The PDK used here is IHP SG13G2 with a modified .lib file: the timing, capacitance and power values were changed, while the .lef, .gds and wire RC files are unchanged. All results below are for the modified .lib, and differ from what the original PDK gives.

### src/rtl/disp_pkg.sv
// Shared encodings for the display scheduler: source/state codes and the blank-dots pattern.
package disp_pkg;

    typedef enum logic [1:0] {
        SRC_RUN = 2'd0,
        SRC_LAP = 2'd1,
        SRC_MSG = 2'd2
    } disp_src_e;

    localparam logic [3:0] DOTS_BLANK = 4'b1111;
    localparam int unsigned TICK_W    = 10;
    localparam int unsigned BLINK_W   = 6;

endpackage

### src/rtl/disp_tick_cnt.sv
// Loadable down-counter with zero flag; times the lap hold and message windows.
module disp_tick_cnt #(
    parameter int unsigned W = 10
) (
    input  logic         clk,
    input  logic         rst,
    input  logic         load,
    input  logic [W-1:0] load_val,
    input  logic         dec,
    output logic         zero
);

    logic [W-1:0] cnt;

    always_ff @(posedge clk or posedge rst) begin
        if (rst) begin
            cnt <= '0;
        end else if (load) begin
            cnt <= load_val;
        end else if (dec && (cnt != '0)) begin
            cnt <= cnt - 1'b1;
        end
    end

    assign zero = (cnt == '0);

endmodule

### src/rtl/disp_sched.sv
// Display source scheduler: live run time, held lap value, or message; one shared timer.
// Optional message blinking is built when DISP_SCHED_BLINK_EN is defined.
//
// state | meaning
// RUN   | show live run_data/run_dots, accept lap/msg requests
// LAP   | hold latched lap value with blank dots for HOLD_TICKS cycles
// MSG   | show latched message for MSG_TICKS cycles, requests stay pending
module disp_sched
    import disp_pkg::*;
#(
    parameter int unsigned HOLD_TICKS = 400,
    parameter int unsigned MSG_TICKS  = 600,
    parameter int unsigned BLINK_HALF = 40
) (
    input  logic        clk_200Hz,
    input  logic        rst,
    input  logic [15:0] run_data,
    input  logic [3:0]  run_dots,
    input  logic        lap_req,
    input  logic [15:0] lap_data,
    input  logic        msg_req,
    input  logic [15:0] msg_data,
    input  logic [3:0]  msg_dots,
    output logic [15:0] data,
    output logic [3:0]  dots,
    output logic        EN,
    output logic        lap_ack,
    output logic        msg_ack,
    output logic [1:0]  src
);

    disp_src_e         state, state_nxt;
    logic [15:0]       data_nxt;
    logic [3:0]        dots_nxt;
    logic              en_nxt;
    logic              lap_ack_nxt;
    logic              msg_ack_nxt;
    logic              cnt_load;
    logic [TICK_W-1:0] cnt_load_val;
    logic              cnt_dec;
    logic              cnt_zero;
    logic              take_msg;
    logic              take_lap;

`ifdef DISP_SCHED_BLINK_EN
    logic [BLINK_W-1:0] blink_cnt, blink_nxt;
`endif

    // A requester still holds lap_req during the ack cycle; ignore it then so one request gets one ack.
    assign take_msg = msg_req && (state != SRC_MSG);
    assign take_lap = lap_req && !msg_req &&
                      ((state == SRC_RUN) || ((state == SRC_LAP) && !lap_ack));
    assign cnt_dec  = (state != SRC_RUN);

    disp_tick_cnt #(.W(TICK_W)) u_tick_cnt (
        .clk      (clk_200Hz),
        .rst      (rst),
        .load     (cnt_load),
        .load_val (cnt_load_val),
        .dec      (cnt_dec),
        .zero     (cnt_zero)
    );

    always_comb begin
        state_nxt    = state;
        data_nxt     = data;
        dots_nxt     = dots;
        en_nxt       = EN;
        lap_ack_nxt  = 1'b0;
        msg_ack_nxt  = 1'b0;
        cnt_load     = 1'b0;
        cnt_load_val = '0;
`ifdef DISP_SCHED_BLINK_EN
        blink_nxt    = blink_cnt;
`endif
        if (take_msg) begin
            state_nxt    = SRC_MSG;
            data_nxt     = msg_data;
            dots_nxt     = msg_dots;
            en_nxt       = 1'b1;
            msg_ack_nxt  = 1'b1;
            cnt_load     = 1'b1;
            cnt_load_val = TICK_W'(MSG_TICKS - 1);
`ifdef DISP_SCHED_BLINK_EN
            blink_nxt    = BLINK_W'(BLINK_HALF - 1);
`endif
        end else if (take_lap) begin
            state_nxt    = SRC_LAP;
            data_nxt     = lap_data;
            dots_nxt     = DOTS_BLANK;
            en_nxt       = 1'b1;
            lap_ack_nxt  = 1'b1;
            cnt_load     = 1'b1;
            cnt_load_val = TICK_W'(HOLD_TICKS - 1);
        end else if ((state == SRC_RUN) || cnt_zero) begin
            state_nxt = SRC_RUN;
            data_nxt  = run_data;
            dots_nxt  = run_dots;
            en_nxt    = 1'b1;
        end
`ifdef DISP_SCHED_BLINK_EN
        else if (state == SRC_MSG) begin
            if (blink_cnt == '0) begin
                en_nxt    = ~EN;
                blink_nxt = BLINK_W'(BLINK_HALF - 1);
            end else begin
                blink_nxt = blink_cnt - 1'b1;
            end
        end
`endif
    end

    always_ff @(posedge clk_200Hz or posedge rst) begin
        if (rst) begin
            state <= SRC_RUN;
        end else begin
            state <= state_nxt;
        end
    end

    always_ff @(posedge clk_200Hz or posedge rst) begin
        if (rst) begin
            data    <= 16'h0000;
            dots    <= DOTS_BLANK;
            EN      <= 1'b0;
            lap_ack <= 1'b0;
            msg_ack <= 1'b0;
        end else begin
            data    <= data_nxt;
            dots    <= dots_nxt;
            EN      <= en_nxt;
            lap_ack <= lap_ack_nxt;
            msg_ack <= msg_ack_nxt;
        end
    end

`ifdef DISP_SCHED_BLINK_EN
    always_ff @(posedge clk_200Hz or posedge rst) begin
        if (rst) begin
            blink_cnt <= '0;
        end else begin
            blink_cnt <= blink_nxt;
        end
    end
`endif

    assign src = state;

endmodule

### config.mk
export PLATFORM = ihp-sg13g2
export DESIGN_NAME = disp_sched
export DESIGN_NICKNAME = d
export VERILOG_FILES = /design/src/rtl/disp_pkg.sv /design/src/rtl/disp_tick_cnt.sv /design/src/rtl/disp_sched.sv
export SDC_FILE = /design/constraint.sdc
export NUM_CORES = 1
export LEC_CHECK = 0
export BUFFER_PORTS_ARGS = -buffer_cell sg13g2_buf_2
export CORE_MARGIN = 24
export CORE_UTILIZATION = 35
export CTS_CLUSTER_SIZE = 4
export DETAILED_ROUTE_END_ITERATION = 7
export LIB_FILES = /design/modified/sg13g2_stdcell_typ_1p20V_25C.lib
export PLACE_DENSITY = 0.64
export SYNTH_ARGS = -nofsm -noshare
export SYNTH_HDL_FRONTEND = slang
export SYNTH_SLANG_ARGS = --single-unit
### constraint.sdc
create_clock -name clk_200Hz -period 2 [get_ports clk_200Hz]
set_input_delay 0.4 -clock clk_200Hz [delete_from_list [all_inputs] [get_ports clk_200Hz]]
set_output_delay 0.4 -clock clk_200Hz [all_outputs]
set_load 0.02 [all_outputs]
### ihp-sg13g2_excerpts/config.mk
# Excerpt of ihp-sg13g2/config.mk
# A value set with ?= is a default, which the design's own settings replace.
export DONT_USE_CELLS += \
sg13g2_lgcp_1 \
sg13g2_sighold \
sg13g2_slgcp_1 \
sg13g2_dfrbp_2
export IO_PLACER_V ?= Metal2
export IO_PLACER_H ?= Metal3
export CORE_MARGIN ?= 17.5
export PLACE_DENSITY ?= 0.65
export MIN_ROUTING_LAYER    ?= Metal2
export MAX_ROUTING_LAYER    ?= Metal5
### ihp-sg13g2_excerpts/tech.lef
# Excerpt of ihp-sg13g2/lef/sg13g2_tech.lef
LAYER Metal2
  TYPE ROUTING ;
  DIRECTION VERTICAL ;
  PITCH 0.48 ;
  WIDTH 0.20 ;
END Metal2
LAYER Metal3
  TYPE ROUTING ;
  DIRECTION HORIZONTAL ;
  PITCH 0.42 ;
  WIDTH 0.20 ;
END Metal3
LAYER Metal4
  TYPE ROUTING ;
  DIRECTION VERTICAL ;
  PITCH 0.48 ;
  WIDTH 0.20 ;
END Metal4
LAYER Metal5
  TYPE ROUTING ;
  DIRECTION HORIZONTAL ;
  PITCH 0.42 ;
  WIDTH 0.20 ;
END Metal5
# Excerpt of ihp-sg13g2/lef/sg13g2_stdcell.lef
SITE CoreSite
  CLASS CORE ;
  SIZE 0.48 BY 3.78 ;
END CoreSite
### ihp-sg13g2_excerpts/setRC.tcl
# Excerpt of ihp-sg13g2/setRC.tcl
# kohm/um and pF/um, for estimates until the routed wires are extracted.
set_layer_rc -layer Metal2 -resistance 2.53519E-03 -capacitance 1.69121E-04
set_layer_rc -layer Metal3 -resistance 1.54329E-03 -capacitance 1.82832E-04
set_layer_rc -layer Metal4 -resistance 6.31424E-04 -capacitance 1.66454E-04
set_layer_rc -layer Metal5 -resistance 6.84051E-04 -capacitance 8.57431E-05
set_wire_rc -signal -resistance 2.07259E-03 -capacitance 1.73072E-04
set_wire_rc -clock -resistance 2.48603E-03 -capacitance 1.44812E-04
### ihp-sg13g2_excerpts/modified/cells.lib
/* modified .lib (not the original values) */
/* Excerpt of the modified library that the flow read. It holds, for a selection of cell families,
   the type with the most total area after synthesis (run 1). It also covers part of the worst setup
   path after layout (run 1). Delay tables are given for some arcs of that path, cut to the rows and
   columns near its slews and loads. Of an arc's conditions, only those that set its delay on the
   path are kept. Further tables are examples, with their first few index points only. Other cells,
   attributes and tables are omitted. */
/* /design/modified/sg13g2_stdcell_typ_1p20V_25C.lib (modified) */
library (sg13g2_stdcell_typ_1p20V_25C) {
  delay_model : table_lookup;
  capacitive_load_unit (1,pf);
  leakage_power_unit : "1pW";
  time_unit : "1ns";
  voltage_unit : "1V";
  input_threshold_pct_fall : 50;
  input_threshold_pct_rise : 50;
  nom_voltage : 1.2;
  output_threshold_pct_fall : 50;
  output_threshold_pct_rise : 50;
  slew_lower_threshold_pct_fall : 20;
  slew_lower_threshold_pct_rise : 20;
  slew_upper_threshold_pct_fall : 80;
  slew_upper_threshold_pct_rise : 80;
  power_lut_template (POWER_7x7ds1) {
    variable_1 : input_transition_time;
    variable_2 : total_output_net_capacitance;
  }
  lu_table_template (TIMING_DELAY_7x7ds1) {
    variable_1 : input_net_transition;
    variable_2 : total_output_net_capacitance;
  }
  power_lut_template (passive_POWER_7x1ds1) {
    variable_1 : input_transition_time;
  }
  cell (sg13g2_a21o_1) {
    area : 12.7008;
    cell_leakage_power : 275.435;
    pin (X) {
      direction : "output";
      function : "((A1*A2)+B1)";
      max_capacitance : 0.3;
      timing () {
        related_pin : "A1";
        timing_sense : positive_unate;
        timing_type : combinational;
        cell_rise (TIMING_DELAY_7x7ds1) {
          index_1 ("0.0186, 0.0966, 0.174");
          index_2 ("0.001, 0.0234");
          values ( \
            "0.0759226, 0.142372", \
            "0.109644, 0.176211", \
            "0.133543, 0.201166" \
          );
        }
      }
    }
    pin (A1) {
      direction : "input";
      capacitance : 0.00192948;
    }
    pin (A2) {
      direction : "input";
      capacitance : 0.00199321;
    }
    pin (B1) {
      direction : "input";
      capacitance : 0.00186846;
    }
  }
  cell (sg13g2_and2_1) {
    area : 9.072;
    cell_leakage_power : 235.313;
    pin (X) {
      direction : "output";
      function : "(A*B)";
      max_capacitance : 0.3;
      timing () {
        related_pin : "A";
        timing_sense : positive_unate;
        timing_type : combinational;
        cell_rise (TIMING_DELAY_7x7ds1) {
          index_1 ("0.0186, 0.0966");
          index_2 ("0.001, 0.0234");
          values ( \
            "0.0470712, 0.0959082", \
            "0.0699259, 0.119454" \
          );
        }
      }
    }
    pin (A) {
      direction : "input";
      capacitance : 0.00180522;
    }
    pin (B) {
      direction : "input";
      capacitance : 0.00180065;
    }
  }
  cell (sg13g2_buf_16) {
    area : 45.36;
    cell_leakage_power : 1565.49;
    pin (X) {
      direction : "output";
      function : "A";
      max_capacitance : 4.8;
    }
    pin (A) {
      direction : "input";
      capacitance : 0.0167089;
    }
  }
  cell (sg13g2_buf_2) {
    area : 9.072;
    pin (X) {
      direction : "output";
      function : "A";
      max_capacitance : 0.6;
      timing () {
        related_pin : "A";
        timing_sense : positive_unate;
        timing_type : combinational;
        cell_fall (TIMING_DELAY_7x7ds1) {
          index_1 ("0.0186, 0.0966");
          index_2 ("0.001, 0.0468");
          values ( \
            "0.0402915, 0.0808949", \
            "0.0642369, 0.105698" \
          );
        }
      }
    }
    pin (A) {
      direction : "input";
      capacitance : 0.00256687;
    }
  }
  cell (sg13g2_dfrbpq_1) {
    area : 48.9888;
    cell_leakage_power : 444.149;
    pin (Q) {
      direction : "output";
      function : "IQ";
      max_capacitance : 0.3;
      timing () {
        related_pin : "CLK";
        timing_sense : non_unate;
        timing_type : rising_edge;
        cell_rise (TIMING_DELAY_7x7ds1) {
          index_1 ("0.0186, 0.0966, 0.174");
          index_2 ("0.001, 0.0234, 0.039");
          values ( \
            "0.17038, 0.241496, 0.28871", \
            "0.211332, 0.283075, 0.330416", \
            "0.239312, 0.310923, 0.358251" \
          );
        }
      }
    }
    pin (CLK) {
      direction : "input";
      capacitance : 0.00202187;
      internal_power () {
        rise_power (passive_POWER_7x1ds1) {
          index_1 ("0.0186, 0.0966");
          values ( \
            "0.00718042, 0.00692933" \
          );
        }
      }
    }
    pin (D) {
      direction : "input";
      capacitance : 0.00103632;
    }
    pin (RESET_B) {
      direction : "input";
      capacitance : 0.00371326;
    }
    ff (IQ,IQN) {
      clear : "RESET_B'";
      clocked_on : "CLK";
      next_state : "D";
    }
  }
  cell (sg13g2_inv_1) {
    area : 5.4432;
    cell_leakage_power : 59.853;
    pin (Y) {
      direction : "output";
      function : "!(A)";
      max_capacitance : 0.3;
      timing () {
        related_pin : "A";
        timing_sense : negative_unate;
        timing_type : combinational;
        cell_rise (TIMING_DELAY_7x7ds1) {
          index_1 ("0.0966, 0.174, 0.3294, 0.6408");
          index_2 ("0.039, 0.0648, 0.108");
          values ( \
            "0.13615, 0.192721, 0.287124", \
            "0.166877, 0.225903, 0.320625", \
            "0.218367, 0.287008, 0.38811", \
            "0.295515, 0.385246, 0.507275" \
          );
        }
      }
    }
    pin (A) {
      direction : "input";
      capacitance : 0.00203589;
    }
  }
  cell (sg13g2_mux2_1) {
    area : 18.144;
    cell_leakage_power : 288.217;
    pin (X) {
      direction : "output";
      function : "(!S*A0)+(S*A1)";
      max_capacitance : 0.3;
      internal_power () {
        related_pin : "S";
        rise_power (POWER_7x7ds1) {
          index_1 ("0.0186, 0.0966, 0.174");
          index_2 ("0.001, 0.0234");
          values ( \
            "0.00644451, 0.00671473", \
            "0.00637966, 0.00663618", \
            "0.0063575, 0.00656376" \
          );
        }
      }
    }
    pin (A0) {
      direction : "input";
      capacitance : 0.00194638;
    }
    pin (A1) {
      direction : "input";
      capacitance : 0.00201923;
    }
    pin (S) {
      direction : "input";
      capacitance : 0.00353522;
    }
  }
  cell (sg13g2_mux2_2) {
    area : 19.9584;
    pin (X) {
      direction : "output";
      function : "(!S*A0)+(S*A1)";
      max_capacitance : 0.6;
      timing () {
        related_pin : "S";
        timing_sense : negative_unate;
        timing_type : combinational;
        when : "(A0 * !A1)";
        cell_fall (TIMING_DELAY_7x7ds1) {
          index_1 ("0.0186, 0.0966, 0.174, 0.3294");
          index_2 ("0.001, 0.0468, 0.078");
          values ( \
            "0.150362, 0.224241, 0.259995", \
            "0.181718, 0.255833, 0.291403", \
            "0.201747, 0.275679, 0.311406", \
            "0.23055, 0.304442, 0.339989" \
          );
        }
      }
    }
    pin (A0) {
      direction : "input";
      capacitance : 0.00194046;
    }
    pin (A1) {
      direction : "input";
      capacitance : 0.00201269;
    }
    pin (S) {
      direction : "input";
      capacitance : 0.00352953;
    }
  }
  cell (sg13g2_nand2_1) {
    area : 7.2576;
    cell_leakage_power : 82.8705;
    pin (Y) {
      direction : "output";
      function : "!(A*B)";
      max_capacitance : 0.3;
    }
    pin (A) {
      direction : "input";
      capacitance : 0.00282821;
    }
    pin (B) {
      direction : "input";
      capacitance : 0.00291856;
    }
  }
  cell (sg13g2_nand3_1) {
    area : 9.072;
    pin (Y) {
      direction : "output";
      function : "!(A*B*C)";
      max_capacitance : 0.3;
      timing () {
        related_pin : "C";
        timing_sense : negative_unate;
        timing_type : combinational;
        cell_fall (TIMING_DELAY_7x7ds1) {
          index_1 ("0.0186, 0.0966");
          index_2 ("0.0234, 0.039, 0.0648");
          values ( \
            "0.188663, 0.279734, 0.430479", \
            "0.219288, 0.310847, 0.461706" \
          );
        }
      }
    }
    pin (A) {
      direction : "input";
      capacitance : 0.00282217;
    }
    pin (B) {
      direction : "input";
      capacitance : 0.0029493;
    }
    pin (C) {
      direction : "input";
      capacitance : 0.00291959;
    }
  }
  cell (sg13g2_nor2_1) {
    area : 7.2576;
    cell_leakage_power : 74.6312;
    pin (Y) {
      direction : "output";
      function : "!(A+B)";
      max_capacitance : 0.3;
      timing () {
        related_pin : "B";
        timing_sense : negative_unate;
        timing_type : combinational;
        cell_rise (TIMING_DELAY_7x7ds1) {
          index_1 ("0.0186, 0.0966");
          index_2 ("0.001, 0.0234");
          values ( \
            "0.0318993, 0.151096", \
            "0.0524865, 0.182869" \
          );
        }
      }
    }
    pin (A) {
      direction : "input";
      capacitance : 0.00276702;
    }
    pin (B) {
      direction : "input";
      capacitance : 0.00265634;
    }
  }
  cell (sg13g2_o21ai_1) {
    area : 9.072;
    cell_leakage_power : 208.956;
    pin (Y) {
      direction : "output";
      function : "!((A1+A2)*B1)";
      max_capacitance : 0.3;
      timing () {
        related_pin : "A1";
        timing_sense : negative_unate;
        timing_type : combinational;
        cell_rise (TIMING_DELAY_7x7ds1) {
          index_1 ("0.0186, 0.0966");
          index_2 ("0.001, 0.0234");
          values ( \
            "0.0487943, 0.163248", \
            "0.0696043, 0.186903" \
          );
        }
      }
      internal_power () {
        related_pin : "B1";
        rise_power (POWER_7x7ds1) {
          index_1 ("0.0186, 0.0966, 0.174");
          index_2 ("0.001, 0.0234");
          values ( \
            "0.00177792, 0.00231708", \
            "0.00161691, 0.00206929", \
            "0.00177258, 0.00191743" \
          );
        }
      }
    }
    pin (A1) {
      direction : "input";
      capacitance : 0.00289953;
    }
    pin (A2) {
      direction : "input";
      capacitance : 0.00287292;
    }
    pin (B1) {
      direction : "input";
      capacitance : 0.00276028;
    }
  }
  cell (sg13g2_or3_1) {
    area : 12.7008;
    cell_leakage_power : 131.677;
    pin (X) {
      direction : "output";
      function : "(A+B+C)";
      max_capacitance : 0.3;
      timing () {
        related_pin : "A";
        timing_sense : positive_unate;
        timing_type : combinational;
        cell_rise (TIMING_DELAY_7x7ds1) {
          index_1 ("0.0186, 0.0966");
          index_2 ("0.001, 0.0234, 0.039");
          values ( \
            "0.0406705, 0.0832841, 0.110821", \
            "0.0664285, 0.109291, 0.136803" \
          );
        }
      }
    }
    pin (A) {
      direction : "input";
      capacitance : 0.00191973;
    }
    pin (B) {
      direction : "input";
      capacitance : 0.00187045;
    }
    pin (C) {
      direction : "input";
      capacitance : 0.00177828;
    }
  }
  cell (sg13g2_xor2_1) {
    area : 14.5152;
    cell_leakage_power : 177.424;
    pin (X) {
      direction : "output";
      function : "(A^B)";
      max_capacitance : 0.3;
      timing () {
        related_pin : "A";
        timing_sense : non_unate;
        timing_type : combinational;
        cell_rise (TIMING_DELAY_7x7ds1) {
          index_1 ("0.0186, 0.0966");
          index_2 ("0.001, 0.0234");
          values ( \
            "0.0411083, 0.133467", \
            "0.0611377, 0.156637" \
          );
        }
      }
    }
    pin (A) {
      direction : "input";
      capacitance : 0.00459622;
    }
    pin (B) {
      direction : "input";
      capacitance : 0.00410849;
    }
  }
}
Results with the modified .lib:
Yosys cells after proc, flatten, opt, wreduce, memory -nomap -nowiden
Index checks and enable logic that the tools add are counted.
W data, S select, Z words.
Operators by class
  add/subtract/negate cells: 1
  eq/ne operators: 2
  multiplexer cells: 20
  reductions and logical operators: 15
Operator list (count)
  $mux W16: 3
  $mux W10: 3
  $mux W4: 3
  $logic_not A10 Y1: 1
  $reduce_bool A10 Y1: 1
  $sub A10 B1 Y10 const B: 1
  $mux W9: 1
  $mux W1: 7
  $mux W2: 3
  $logic_and A1 B1 Y1: 5
  $reduce_bool A2 Y1: 2
  $reduce_bool A3 Y1: 1
  $eq A2 B1 Y1 const B: 1
  $logic_not A1 Y1: 2
  $logic_not A2 Y1: 1
  $logic_or A1 B1 Y1: 2
  $ne A2 B2 Y1 const B: 1
Word-level totals
  flip-flop bits (word level): 35
  bits of input ports: 60
  output and inout bits: 25

Depth between registers and ports, before layout
Gate-level depths: netlist (run 1).
  depth in word-level cells: 7
  gate-level depth with buffers: 8
  mapped depth without buffers: 6

By module
A second synthesis (run 1) with hierarchy kept.
Second synthesis, totals
  cell total of the unflattened synthesis: 281
  area, all modules: 4090.5 um^2
Modules (own cells, without submodules)
  disp_sched: instances 1, cells an instance 206, area each 2940.4 um^2
  disp_tick_cnt: instances 1, cells an instance 75, area each 1150.1 um^2

Worst setup path after synthesis (run 1)
No wires, ideal clock.
  kind: input to register
  start point: in msg_req
  end point: reg data[15]
  library setup time: 0.132 ns
  data arrival time: 1.062 ns
  data required time: 1.868 ns
  setup slack: 0.806 ns
  cell stages on the path: 8
  path through: nor2_1 nand3_1 buf_1 inv_1 buf_2 mux2_2 mux2_1 mux2_1
Between the ends
  cells in the longest elaborated chain, start to end: 5
RTL lines
  start, declared: RTL line disp_sched.sv:21  | input logic msg_req,
  $logic_not A1 Y1: RTL line disp_sched.sv:51  | assign take_lap = lap_req && !msg_req &&
  $logic_and A1 B1 Y1 (2 in series): RTL line disp_sched.sv:51
  $mux W16: RTL line disp_sched.sv:87  | end else if (take_lap) begin
  $mux W16: RTL line disp_sched.sv:76  | if (take_msg) begin
  end signal, assigned: RTL line disp_sched.sv:129  | data <= data_nxt;
  end, declared: RTL line disp_sched.sv:24  | output logic [15:0] data,
Several ways; a longest one is shown, not always the timed one.
A chain may end at the register's enable or synchronous reset.

Worst setup path after layout (run 1)
  start point: in msg_req
  end point: reg data[8]
The elaborated chain is that of the path after synthesis.

Use of the excerpt's cells after synthesis (run 1)
Instances and area
  dfrbpq_1: count 35, area 1714.6 um^2
  mux2_1: count 38, area 689.5 um^2
  mux2_2: count 16, area 319.3 um^2
  o21ai_1: count 12, area 108.9 um^2
  nand2_1: count 10, area 72.6 um^2
  nand3_1: count 8, area 72.6 um^2
  xor2_1: count 4, area 58.1 um^2
  buf_16: count 1, area 45.4 um^2
  inv_1: count 8, area 43.5 um^2
  nor2_1: count 6, area 43.5 um^2
  a21o_1: count 2, area 25.4 um^2
  buf_2: count 2, area 18.1 um^2
  or3_1: count 1, area 12.7 um^2
  and2_1: count 1, area 9.1 um^2
  other types (11): count 21, area 215.9 um^2
  total: count 165, area 3449.2 um^2

Slew, load and delay along the final worst setup path (run 1)
Extracted parasitics: loads include the wires, and delays are computed at the effective capacitance, not at the whole load.
Launch
  kind: input to register
  arrival at the input port: 0.4000 ns
Arc by arc
  buf_2: timing arc A -> X, edge in and out fall -> fall, wire delay to the input 0.0000 ns, input transition 0.0001 ns, load capacitance 0.0104 pF, cell delay 0.0429 ns
  nor2_1: timing arc B -> Y, edge in and out fall -> rise, wire delay to the input 0.0001 ns, input transition 0.0183 ns, load capacitance 0.0051 pF, cell delay 0.0538 ns
  nand3_1: timing arc C -> Y, edge in and out rise -> fall, wire delay to the input 0.0000 ns, input transition 0.0581 ns, load capacitance 0.0292 pF, cell delay 0.2379 ns
  inv_1: timing arc A -> Y, edge in and out fall -> rise, wire delay to the input 0.0007 ns, input transition 0.2500 ns, load capacitance 0.0421 pF, cell delay 0.1995 ns
  buf_1: timing arc A -> X, edge in and out rise -> rise, wire delay to the input 0.0004 ns, input transition 0.1643 ns, load capacitance 0.0437 pF, cell delay 0.1478 ns
  mux2_2: timing arc S -> X, edge in and out rise -> fall, wire delay to the input 0.0006 ns, input transition 0.1210 ns, load capacitance 0.0074 pF, cell delay 0.1984 ns
  mux2_1: timing arc A1 -> X, edge in and out fall -> fall, wire delay to the input 0.0001 ns, input transition 0.0398 ns, load capacitance 0.0042 pF, cell delay 0.1094 ns
  mux2_1: timing arc A1 -> X, edge in and out fall -> fall, wire delay to the input 0.0000 ns, input transition 0.0360 ns, load capacitance 0.0013 pF, cell delay 0.0988 ns
End of the path
  data arrival time: 1.4906 ns
  data required time: 2.0115 ns
  setup slack: 0.5209 ns

Results with the modified .lib:
==> results by group, run 1 <==
Synthesis
  • Post-Syn Nets: approximately 230
  • Cells after Synth: around 170
  • Number of synthesis warnings: 1
  • Syn Area/Cell: 20.9 µm²
  • Register area share after synthesis: 0.497
  • Post-synthesis cell type count: 25
  • Synthesized area: 3450 µm²
  • Synthesized flop and latch total: 35

Timing
  • Setup TNS: 0 ps
  • Tmin final: 1480 ps
  • Final hold violations: 0
  • Final setup fails: 0
  • Fin crit share: 0.740
  • Max-fanout violation count: 0
  • Peak Freq: just under 0.7 GHz
  • Final hold slack: 309 ps
  • Slew Limit Fails: 0
  • Worst-Margin Slew: 398 ps
  • Slew HR: 0.841
  • Final Worst Setup Slack: 521 ps
  • Clock Skew: 2.47 ps
  • RSZ-0062 raised after global routing: no

Power
  • Leakage: 348 nW
  • PwrDens: ~500 nW/µm²
  • Worst VDD drop: between 0.004 and 0.005 V

Placement
  • Final HPWL DP: 6700 µm
  • Gpl congestion: 0.555
  • Dpl cell area: around 4200 µm²
  • IO Port Bufs: 84
  • Setup WS pre-CTS: 371 ps

Finish
  • Final Core Density: 0.466
  • Final Cell Area: 4360 µm²
  • NumNets Final: 324
  • Area Overhead vs Synth: 26.4%
  • Fraction of layout cells with a size suffix above 1: 0.419
  • Ant diodes: 0

Global route
  • Vias in the first global route: about 1600
  • Total global-route track usage: 0.0511
  • Largest net degree at the start of global routing: 9
  • Global route overflow: 0
  • Initial antenna violation count: 0
  • Global-route wire length before repair: 11700 µm

Route
  • DR vias/cell: between 5 and 6
  • Routed via count: roughly 1400
  • Initial drt markers: 74
  • DR WL/cell: 30.2 µm
  • Post-Route WL: 8070 µm
  • Post-route DRC: 0
  • Post-DRT Antenna Nets: 0
  • Drt first pass iters: 4

Clocking
  • Clock tree buffer depth: 2
  • Clock-pin slew on the worst setup and hold paths: 20 ps
  • Num CTS Buffers: 9
  • Setup Fix Bufs, Post-CTS: 0
  • Post-cts sizing count: 0
  • Worst skew pair latency: 140 ps
  • TritonCTS Sinks: 35
  • TritonCTS clock tree: built
  • CTS hold repair buffers: 0
  • CTS root buffer: buf_4
  • H-tree levels: 3

Setup path
  • Crit path kind: input port to flip-flop
  • Worst path slowest cell: nand3_1
  • CP max FO: 8
  • Worst Setup Start Kind: input port
  • Crit. End Element: flip-flop
  • Crit path top cell by count: mux2_1
  • WP data required: 2010 ps
  • Worst R2R Path Depth: 7
  • Cell Chain, Critical Path: buf_2, nor2_1, nand3_1, inv_1, buf_1, mux2_2, mux2_1, mux2_1
  • Data arrival, critical path: between 1000 and 1500 ps
  • Crit-path max cell delay: 240 ps

Floorplan
  • Die Span Y: 147 µm
  • IO Count: 85
  • Tapcells: 0
  • Core Area: 9340 µm²
  • Initial Utilization: 0.369
  • Die Wd: 147 µm
  • Rows: 25
  • Die area: 21700 µm²

Status
  • Status: complete, no violations

Hold path
  • WHS Path Cells: 1
  • Worst hold path class: flip-flop to flip-flop

Flow run
  • Max-Cap Viols: 0
[cell usage in the layout (no fill, tap or decap), drive strengths merged]
cell,instances
nand3,8
nor3,2
nor2b,1
a21o,2
dfrbpq,35
nand2b,6
nor2,6
inv,8
nand2,11
mux2,54
xor2,4
nand3b,2
o21ai,12
or3,1
a21oi,1
or2,1
nor4,1
buf,111
and2,1
[state kept, by name, summed over array words and instances (netlist names)]
register        flops
data               16
u_tick_cnt.cnt     10
dots                4
src                 2
EN                  1
lap_ack             1
msg_ack             1
[report_power, final]
group / total (W) / internal [W] / switching [W]
clock: 0.000274 / 0.000131 / 0.000143
sequential: 0.00101 / 0.000898 / 0.000110
combinational: 0.000925 / 0.000463 / 0.000463
[worst paths after layout]
path	from	to	slack [ps]
min in group asynchronous	rst	u_tick_cnt.cnt[0]	500
max reg2reg	src[1]	data[8]	570
max in group asynchronous	rst	lap_ack	1130
min	EN	EN	310
max	msg_req	data[8]	520
min reg2reg	EN	EN	310
[area by class of cell]
type	instances	area [µm²]
Fill cell	556	4990
Sequential cell	35	1710
Multi-Input combinational cell	113	1580
Timing Repair Buffer	97	856
Clock buffer	14	167
Inverter	8	43.5
[synth_stat cells]
cell       n  area (µm²)
mux2_1    38         689
dfrbpq_1  35        1710
mux2_2    16         319
o21ai_1   12         109
nand2_1   10        72.6
inv_1      8        43.5
nand3_1    8        72.6
nand2b_1   6        54.4
nor2_1     6        43.5
buf_1      5        36.3
xor2_1     4        58.1
a21o_1     2        25.4
buf_2      2        18.1
nand3b_1   2        25.4
a21oi_1    1        9.07
and2_1     1        9.07
buf_16     1        45.4
buf_4      1        14.5
nand2_2    1        10.9
nor2b_1    1        9.07
nor3_1     1        9.07
nor3_2     1        16.3
nor4_2     1        21.8
or2_1      1        9.07
or3_1      1        12.7
[critical path, delay by kind of cell]
family                 cells  cell delay (ps)
multiplexers               3              410
buffers and inverters      3              390
AND/OR/NAND/NOR            2              290
[per-stage QoR]
stage	instances	total power, W
finish	267	0.00221
global placement	253	0.00193
floorplan	165	0.00168
CTS	267	0.00225
global route	267	0.00240
detailed placement	253	0.00196
[cell families (layout without fill, tap and decap cells)]
family	after synthesis	count (layout)	synth area share
mux	54	54	0.292
buf+inv	17	119	0.0458
simple gates	40	40	0.106
xor+xnor	4	4	0.0168
flops	35	35	0.497
compound gates	15	15	0.0416
[per-layer routing]
layer,part of all wire,GRT usage,wire [µm]
Metal5,0,0,0
Metal4,0.013,0,104
Metal3,0.41,0.0740,3270
Metal2,0.58,0.138,4690
Power figures use the tool's default switching activity.
==> run 2, diff against run 1 <==
--- a/config.mk
+++ b/config.mk
@@ -5,6 +5,7 @@
 export SDC_FILE = /design/constraint.sdc
 export NUM_CORES = 1
 export LEC_CHECK = 0
+export ABC_AREA = 1
 export BUFFER_PORTS_ARGS = -buffer_cell sg13g2_buf_2
 export CORE_MARGIN = 24
 export CORE_UTILIZATION = 35
==> constraint.sdc (replaced) <==
create_clock -name clk_200Hz -period 1.43 [get_ports clk_200Hz]
set_input_delay 0.286 -clock clk_200Hz [delete_from_list [all_inputs] [get_ports clk_200Hz]]
set_output_delay 0.286 -clock clk_200Hz [all_outputs]
set_load 0.02 [all_outputs]
Results with the modified .lib:
==> run 2 against run 1 <==
  * Sequential share of layout area is 2.5 points lower
  * Flip-flop and latch count stayed put
  * Core utilization is 0.096 points higher
  * First-iteration DRC count is 2.7% lower
  * Critical endpoint is now data[1]
  * Die area is 3.2% higher
  * Worst setup slack worse by 320 ps
  * Critical path depth is 1 higher
  * Critical path type is now flip-flop to flip-flop
  * Via count is 40% higher
  * Clock power is 37% higher
  * Combinational power is 56% higher
  * Largest power group is now combinational cells
==> results by group, run 2 <==
Clocking
  • CTS hold repair buffers: 0
  • TritonCTS clock tree: built
  • Setup Fix Bufs, Post-CTS: 0
  • Num CTS Buffers: 9
  • TritonCTS Sinks: 35
  • CTS root buffer: buf_4
  • Clock-pin slew on the worst setup and hold paths: 20 ps
  • Clock tree buffer depth: 2
  • Worst skew pair latency: around 140 ps
  • Post-cts sizing count: 0
  • H-tree levels: 3

Route
  • DR vias/cell: 5.29
  • Post-Route WL: 8790 µm
  • Post-DRT Antenna Nets: 0
  • Routed wire length on Metal4: 141 µm
  • Routed wl Metal3: ~3600 µm
  • WL Metal2: a little over 5000 µm
  • Post-route DRC: 0
  • DR WL/cell: 23.6 µm
  • Drt first pass iters: 4
  • Initial drt markers: 72
  • Routed via count: 1967

Synthesis
  • Post-Syn Nets: 320
  • Synth area leader: dfrbpq_1
  • Synthesized flop and latch total: 35
  • Syn Area/Cell: roughly 14 µm²
  • Synthesized area: 3610 µm²
  • Cells after Synth: 260
  • Most frequent cell after synthesis: o21ai_1
  • Number of synthesis warnings: 1
  • Top cell type's share of synthesized area: 0.475
  • Predominant post-synthesis flop cell: dfrbpq_1
  • Synth top area cells: dfrbpq_1, o21ai_1, inv_1
  • Register area share after synthesis: 0.475
  • Top cells by count, synth: o21ai_1, inv_1, dfrbpq_1
  • Post-synthesis cell type count: 21

Timing
  • Final hold violations: 0
  • Max-fanout violation count: 0
  • Setup TNS: 0 ps
  • Final setup fails: 0
  • Final Worst Setup Slack: 202 ps
  • Worst-Margin Slew: 177 ps
  • Fin crit share: 0.859
  • Slew Limit Fails: 0
  • RSZ-0062 raised after global routing: no
  • Peak Freq: between 0.8 and 0.9 GHz
  • Slew HR: 0.929
  • Clock Skew: 2.39 ps
  • Tmin final: 1230 ps

Finish
  • Top flop regs: data: 16 flops, u_tick_cnt.cnt: 10 flops, dots: 4 flops
  • Fraction of layout cells with a size suffix above 1: 0.266
  • Area Overhead vs Synth: 28.8%
  • NumNets Final: 429
  • Commonest non-fill, non-tap cell in the layout: o21ai_1
  • Final Core Density: 0.467
  • Most flop-heavy register: data
  • Ant diodes: 0
  • Max FFs per register: 16
  • Most frequent cells in the layout: o21ai_1, buf_2, inv_1

Flow run
  • Max-Cap Viols: 0

Placement
  • Final HPWL DP: about 7400 µm
  • Setup WS pre-CTS: 221 ps
  • Gpl congestion: approximately 0.53
  • IO Port Bufs: 84

Setup path
  • CP max FO: 8
  • Reg2Reg Setup Slack: 200 ps
  • Reg2reg end: data[1]
  • Worst Setup Start Kind: flip-flop
  • Worst R2R Path Depth: 9
  • WP data required: between 1000 and 1500 ps
  • Reg2reg start: u_tick_cnt.cnt[0]
  • Crit. End Element: flip-flop
  • Data arrival, critical path: 1230 ps
  • Crit path kind: flip-flop to flip-flop

Floorplan
  • IO Count: 85
  • Die Span Y: 150 µm
  • Die Wd: 150 µm
  • Die area: 22400 µm²
  • Tapcells: 0
  • Rows: 26
  • Core Area: 9950 µm²
  • Initial Utilization: 0.363

Hold path
  • Hold EP: data[10]
  • WHS Path Cells: 2
  • HP Start: data[10]
  • Worst hold path class: flip-flop to flip-flop

Power
  • PwrDens: 688 nW/µm²
  • Leakage: 368 nW
  • Worst VDD drop: 0.00455 V

Global route
  • Total global-route track usage: 0.0535
  • Vias in the first global route: 2060
  • Global-route wire length before repair: 13000 µm
  • Largest net degree at the start of global routing: 9
  • Initial antenna violation count: 0
  • Global route overflow: 0

Status
  • Status: complete, no violations
==> run 2: changes by cell type after synthesis, sizes merged, moves of 4 or more <==
cell,delta
inv,+29
nand2,+12
nand3,-4
buf,+8
xnor2,+6
mux2,-54
nand2b,+14
o21ai,+87
==> run 2: logic make-up after synthesis <==
logic type | after synthesis | share of synthesized area
xor gates and xnor gates | 7 | 0.0281
buffers and inverters | 54 | 0.0924
AOI/OAI and AO/OA | 103 | 0.260
and+or+nand+nor | 61 | 0.145
DFF | 35 | 0.475
==> run 2: critical path, stage by stage (launching register included) <==
cell and delay [ps]:
dfrbpq_1 210, nor2_2 100, nand4_1 160, nor3_2 110, nand3_1 110, o21ai_1 120
buf_1 90, buf_1 110, o21ai_1 60, o21ai_1 30
==> run 2: power breakdown <==
group	internal, W	switching, W
Combinational	0.000476	0.000961
Sequential	0.00125	0.000135
Clock	0.000183	0.000193
Total	0.00191	0.00129
==> run 2: how the worst max path moves through the flow <==
stage                            from       to
floorplan           u_tick_cnt.cnt[0]  dots[1]
global placement    u_tick_cnt.cnt[0]  dots[3]
detailed placement  u_tick_cnt.cnt[0]  data[3]
CTS                 u_tick_cnt.cnt[0]  data[1]
global route        u_tick_cnt.cnt[0]  data[1]
finish              u_tick_cnt.cnt[0]  data[1]
==> run 2: through the flow <==
| stage | hold slack, ps | instance area, µm² | std cells | power, W |
|---|---|---|---|---|
| after floorplan | 271 | 3610 | 260 | 0.00230 |
| after global placement | 274 | 4490 | 358 | 0.00282 |
| after detailed placement | 277 | 4490 | 358 | 0.00285 |
| after CTS | 285 | 4650 | 372 | 0.00324 |
| after global routing | 300 | 4650 | 372 | 0.00350 |
| final | 280 | 4650 | 372 | 0.00320 |
==> run 2: metal layers <==
metal / share of wire / up-vias / track usage
Metal1: - / 1101 / -
Metal2: 0.58 / 843 / 0.141
Metal3: 0.40 / 21 / 0.0800
Metal4: 0.016 / 2 / 0
Metal5: 0 / - / 0
==> run 2: area by class of cell <==
cell class / instances / area, µm²
flip-flops and latches: 35 / 1710
multi-input cells: 171 / 1560
clock buffers: 14 / 167
fillers: 636 / 5300
repair buffers: 115 / 1010
inverters: 37 / 201
==> run 3, diff against run 2 <==
--- a/config.mk
+++ b/config.mk
@@ -6,13 +6,13 @@
 export NUM_CORES = 1
 export LEC_CHECK = 0
 export ABC_AREA = 1
-export BUFFER_PORTS_ARGS = -buffer_cell sg13g2_buf_2
+export BUFFER_PORTS_ARGS = -buffer_cell sg13g2_buf_1
 export CORE_MARGIN = 24
-export CORE_UTILIZATION = 35
+export CORE_UTILIZATION = 50
 export CTS_CLUSTER_SIZE = 4
 export DETAILED_ROUTE_END_ITERATION = 7
 export LIB_FILES = /design/modified/sg13g2_stdcell_typ_1p20V_25C.lib
-export PLACE_DENSITY = 0.64
+export PLACE_DENSITY = 0.85
 export SYNTH_ARGS = -nofsm -noshare
 export SYNTH_HDL_FRONTEND = slang
 export SYNTH_SLANG_ARGS = --single-unit
Results with the modified .lib:
==> run 3 against run 2 <==
  * Clock power barely moved
  * Global-route usage rose by 1.6 points
  * Via count rose by 5.9%
  * Sequential power barely moved
  * Core utilization rose by 20 points
  * First-iteration DRC count rose to 2.6 times the previous value
  * Cell count rose by 1.1%
  * Critical path type unchanged
  * Register-to-register slack got worse by 90 ps
  * Non-clock buffer count rose by 4
==> results by group, run 3 (synthesis results as in run 2) <==
Route
  • Post-Route WL: 8970 µm
  • Routed wire length on Metal4: between 200 and 300 µm
  • Routed via count: roughly 2100
  • DR WL/cell: 23.9 µm
  • Routed wl Metal3: between 3000 and 4000 µm
  • Post-route DRC: 0
  • DR vias/cell: 5.54
  • WL Metal2: 5150 µm
  • Drt first pass iters: 4
  • Post-DRT Antenna Nets: 0
  • Initial drt markers: 185

Setup path
  • Crit path kind: flip-flop to flip-flop
  • Worst R2R Path Depth: 10
  • Worst Setup Start Kind: flip-flop
  • Reg2Reg Setup Slack: 110 ps
  • WP data required: 1430 ps
  • Data arrival, critical path: between 1000 and 1500 ps
  • CP max FO: 8
  • Crit. End Element: flip-flop
  • Reg2reg start: u_tick_cnt.cnt[0]
  • Reg2reg end: data[4]

Power
  • PwrDens: 703 nW/µm²
  • Leakage: between 150 and 200 nW
  • Worst VDD drop: 0.00649 V

Timing
  • Peak Freq: 0.757 GHz
  • Final setup fails: 0
  • Setup TNS: 0 ps
  • Slew HR: 0.915
  • Slew Limit Fails: 0
  • Fin crit share: 0.924
  • Final hold violations: 0
  • RSZ-0062 raised after global routing: no
  • Max-fanout violation count: 0
  • Tmin final: about 1300 ps
  • Final hold slack: between 200 and 300 ps
  • Worst-Margin Slew: about 210 ps
  • Clock Skew: 3.39 ps

Clocking
  • CTS root buffer: buf_4
  • H-tree levels: 3
  • TritonCTS Sinks: 35
  • TritonCTS clock tree: built
  • Clock tree buffer depth: 2
  • Num CTS Buffers: 9
  • CTS hold repair buffers: 0
  • Clock-pin slew on the worst setup and hold paths: roughly 30 ps
  • Worst skew pair latency: ~130 ps

Floorplan
  • Die Span Y: 133 µm
  • Die Wd: 133 µm
  • IO Count: 85
  • Tapcells: 0
  • Initial Utilization: 0.536
  • Die area: between 15000 and 20000 µm²
  • Rows: 21
  • Core Area: approximately 6700 µm²

Finish
  • Ant diodes: 0
  • Most frequent cells in the layout: buf_1, o21ai_1, inv_1
  • Fraction of layout cells with a size suffix above 1: 0.0426
  • Max FFs per register: 16
  • Final Core Density: 0.670
  • Most flop-heavy register: data
  • Commonest non-fill, non-tap cell in the layout: buf_1
  • Area Overhead vs Synth: 25.0%
  • Top flop regs: data: 16 flops, u_tick_cnt.cnt: 10 flops, dots: 4 flops
  • NumNets Final: 433

Hold path
  • HP Start: dots[0]
  • WHS Path Cells: 2
  • Hold EP: dots[0]
  • Worst hold path class: flip-flop to flip-flop

Global route
  • Vias in the first global route: 2112
  • Global-route wire length before repair: 13600 µm
  • Largest net degree at the start of global routing: 9
  • Global route overflow: 0
  • Initial antenna violation count: 0
  • Total global-route track usage: 0.0697

Status
  • Status: complete, no violations

Placement
  • IO Port Bufs: 84
  • Final HPWL DP: 7570 µm
  • Gpl congestion: 0.539

Flow run
  • Max-Cap Viols: 0
==> run 3: layout make-up <==
| class | count | area (µm²) |
|---|---|---|
| fill | 357 | 2230 |
| timing repair buffer | 119 | 869 |
| sequential | 35 | 1710 |
| clock buffer | 14 | 167 |
| inverter | 37 | 201 |
| multi-input combinational | 171 | 1560 |
==> run 3: what timing repair did <==
item / in CTS / in global routing
setup buffers: 0 / 2
gates resized for setup: 0 / 0
endpoints found under the setup margin: 0 / 22
==> run 3: how the worst max path moves through the flow <==
stage	to	from
after floorplan	dots[1]	u_tick_cnt.cnt[0]
after global placement	data[6]	u_tick_cnt.cnt[0]
after detailed placement	data[12]	u_tick_cnt.cnt[0]
after CTS	data[10]	u_tick_cnt.cnt[0]
after global routing	data[4]	u_tick_cnt.cnt[0]
final	data[4]	u_tick_cnt.cnt[0]
==> run 3: power by group <==
group / internal, W / switching (W) / total [W]
Clock: 0.000183 / 0.000193 / 0.000376
Sequential: 0.00125 / 0.000128 / 0.00138
Combinational: 0.000419 / 0.000999 / 0.00142
==> run 3: metrics by stage <==
stage                     area (µm²)  cells  total power [W]  setup slack, ps
after detailed placement        4330    360          0.00280             98.1
after floorplan                 3610    260          0.00230              433
after global placement          4330    360          0.00272              230
after global routing            4520    376          0.00344             34.1
after CTS                       4500    374          0.00318             85.7
final                           4520    376          0.00317              109
==> run 3: routing by layer <==
metal,global-route usage,vias up,share of wire
Metal5,0,-,0
Metal4,0.00183,0,0.029
Metal1,-,1109,-
Metal3,0.103,51,0.40
Metal2,0.184,924,0.57
==> run 3: worst max-delay path: stages (launching register included) <==
cell	delay, ps
dfrbpq_1	210
nor2_2	100
nand4_1	110
buf_2	70
nor3_2	80
nand3_1	110
o21ai_1	200
buf_1	120
buf_2	100
o21ai_1	60
o21ai_1	30
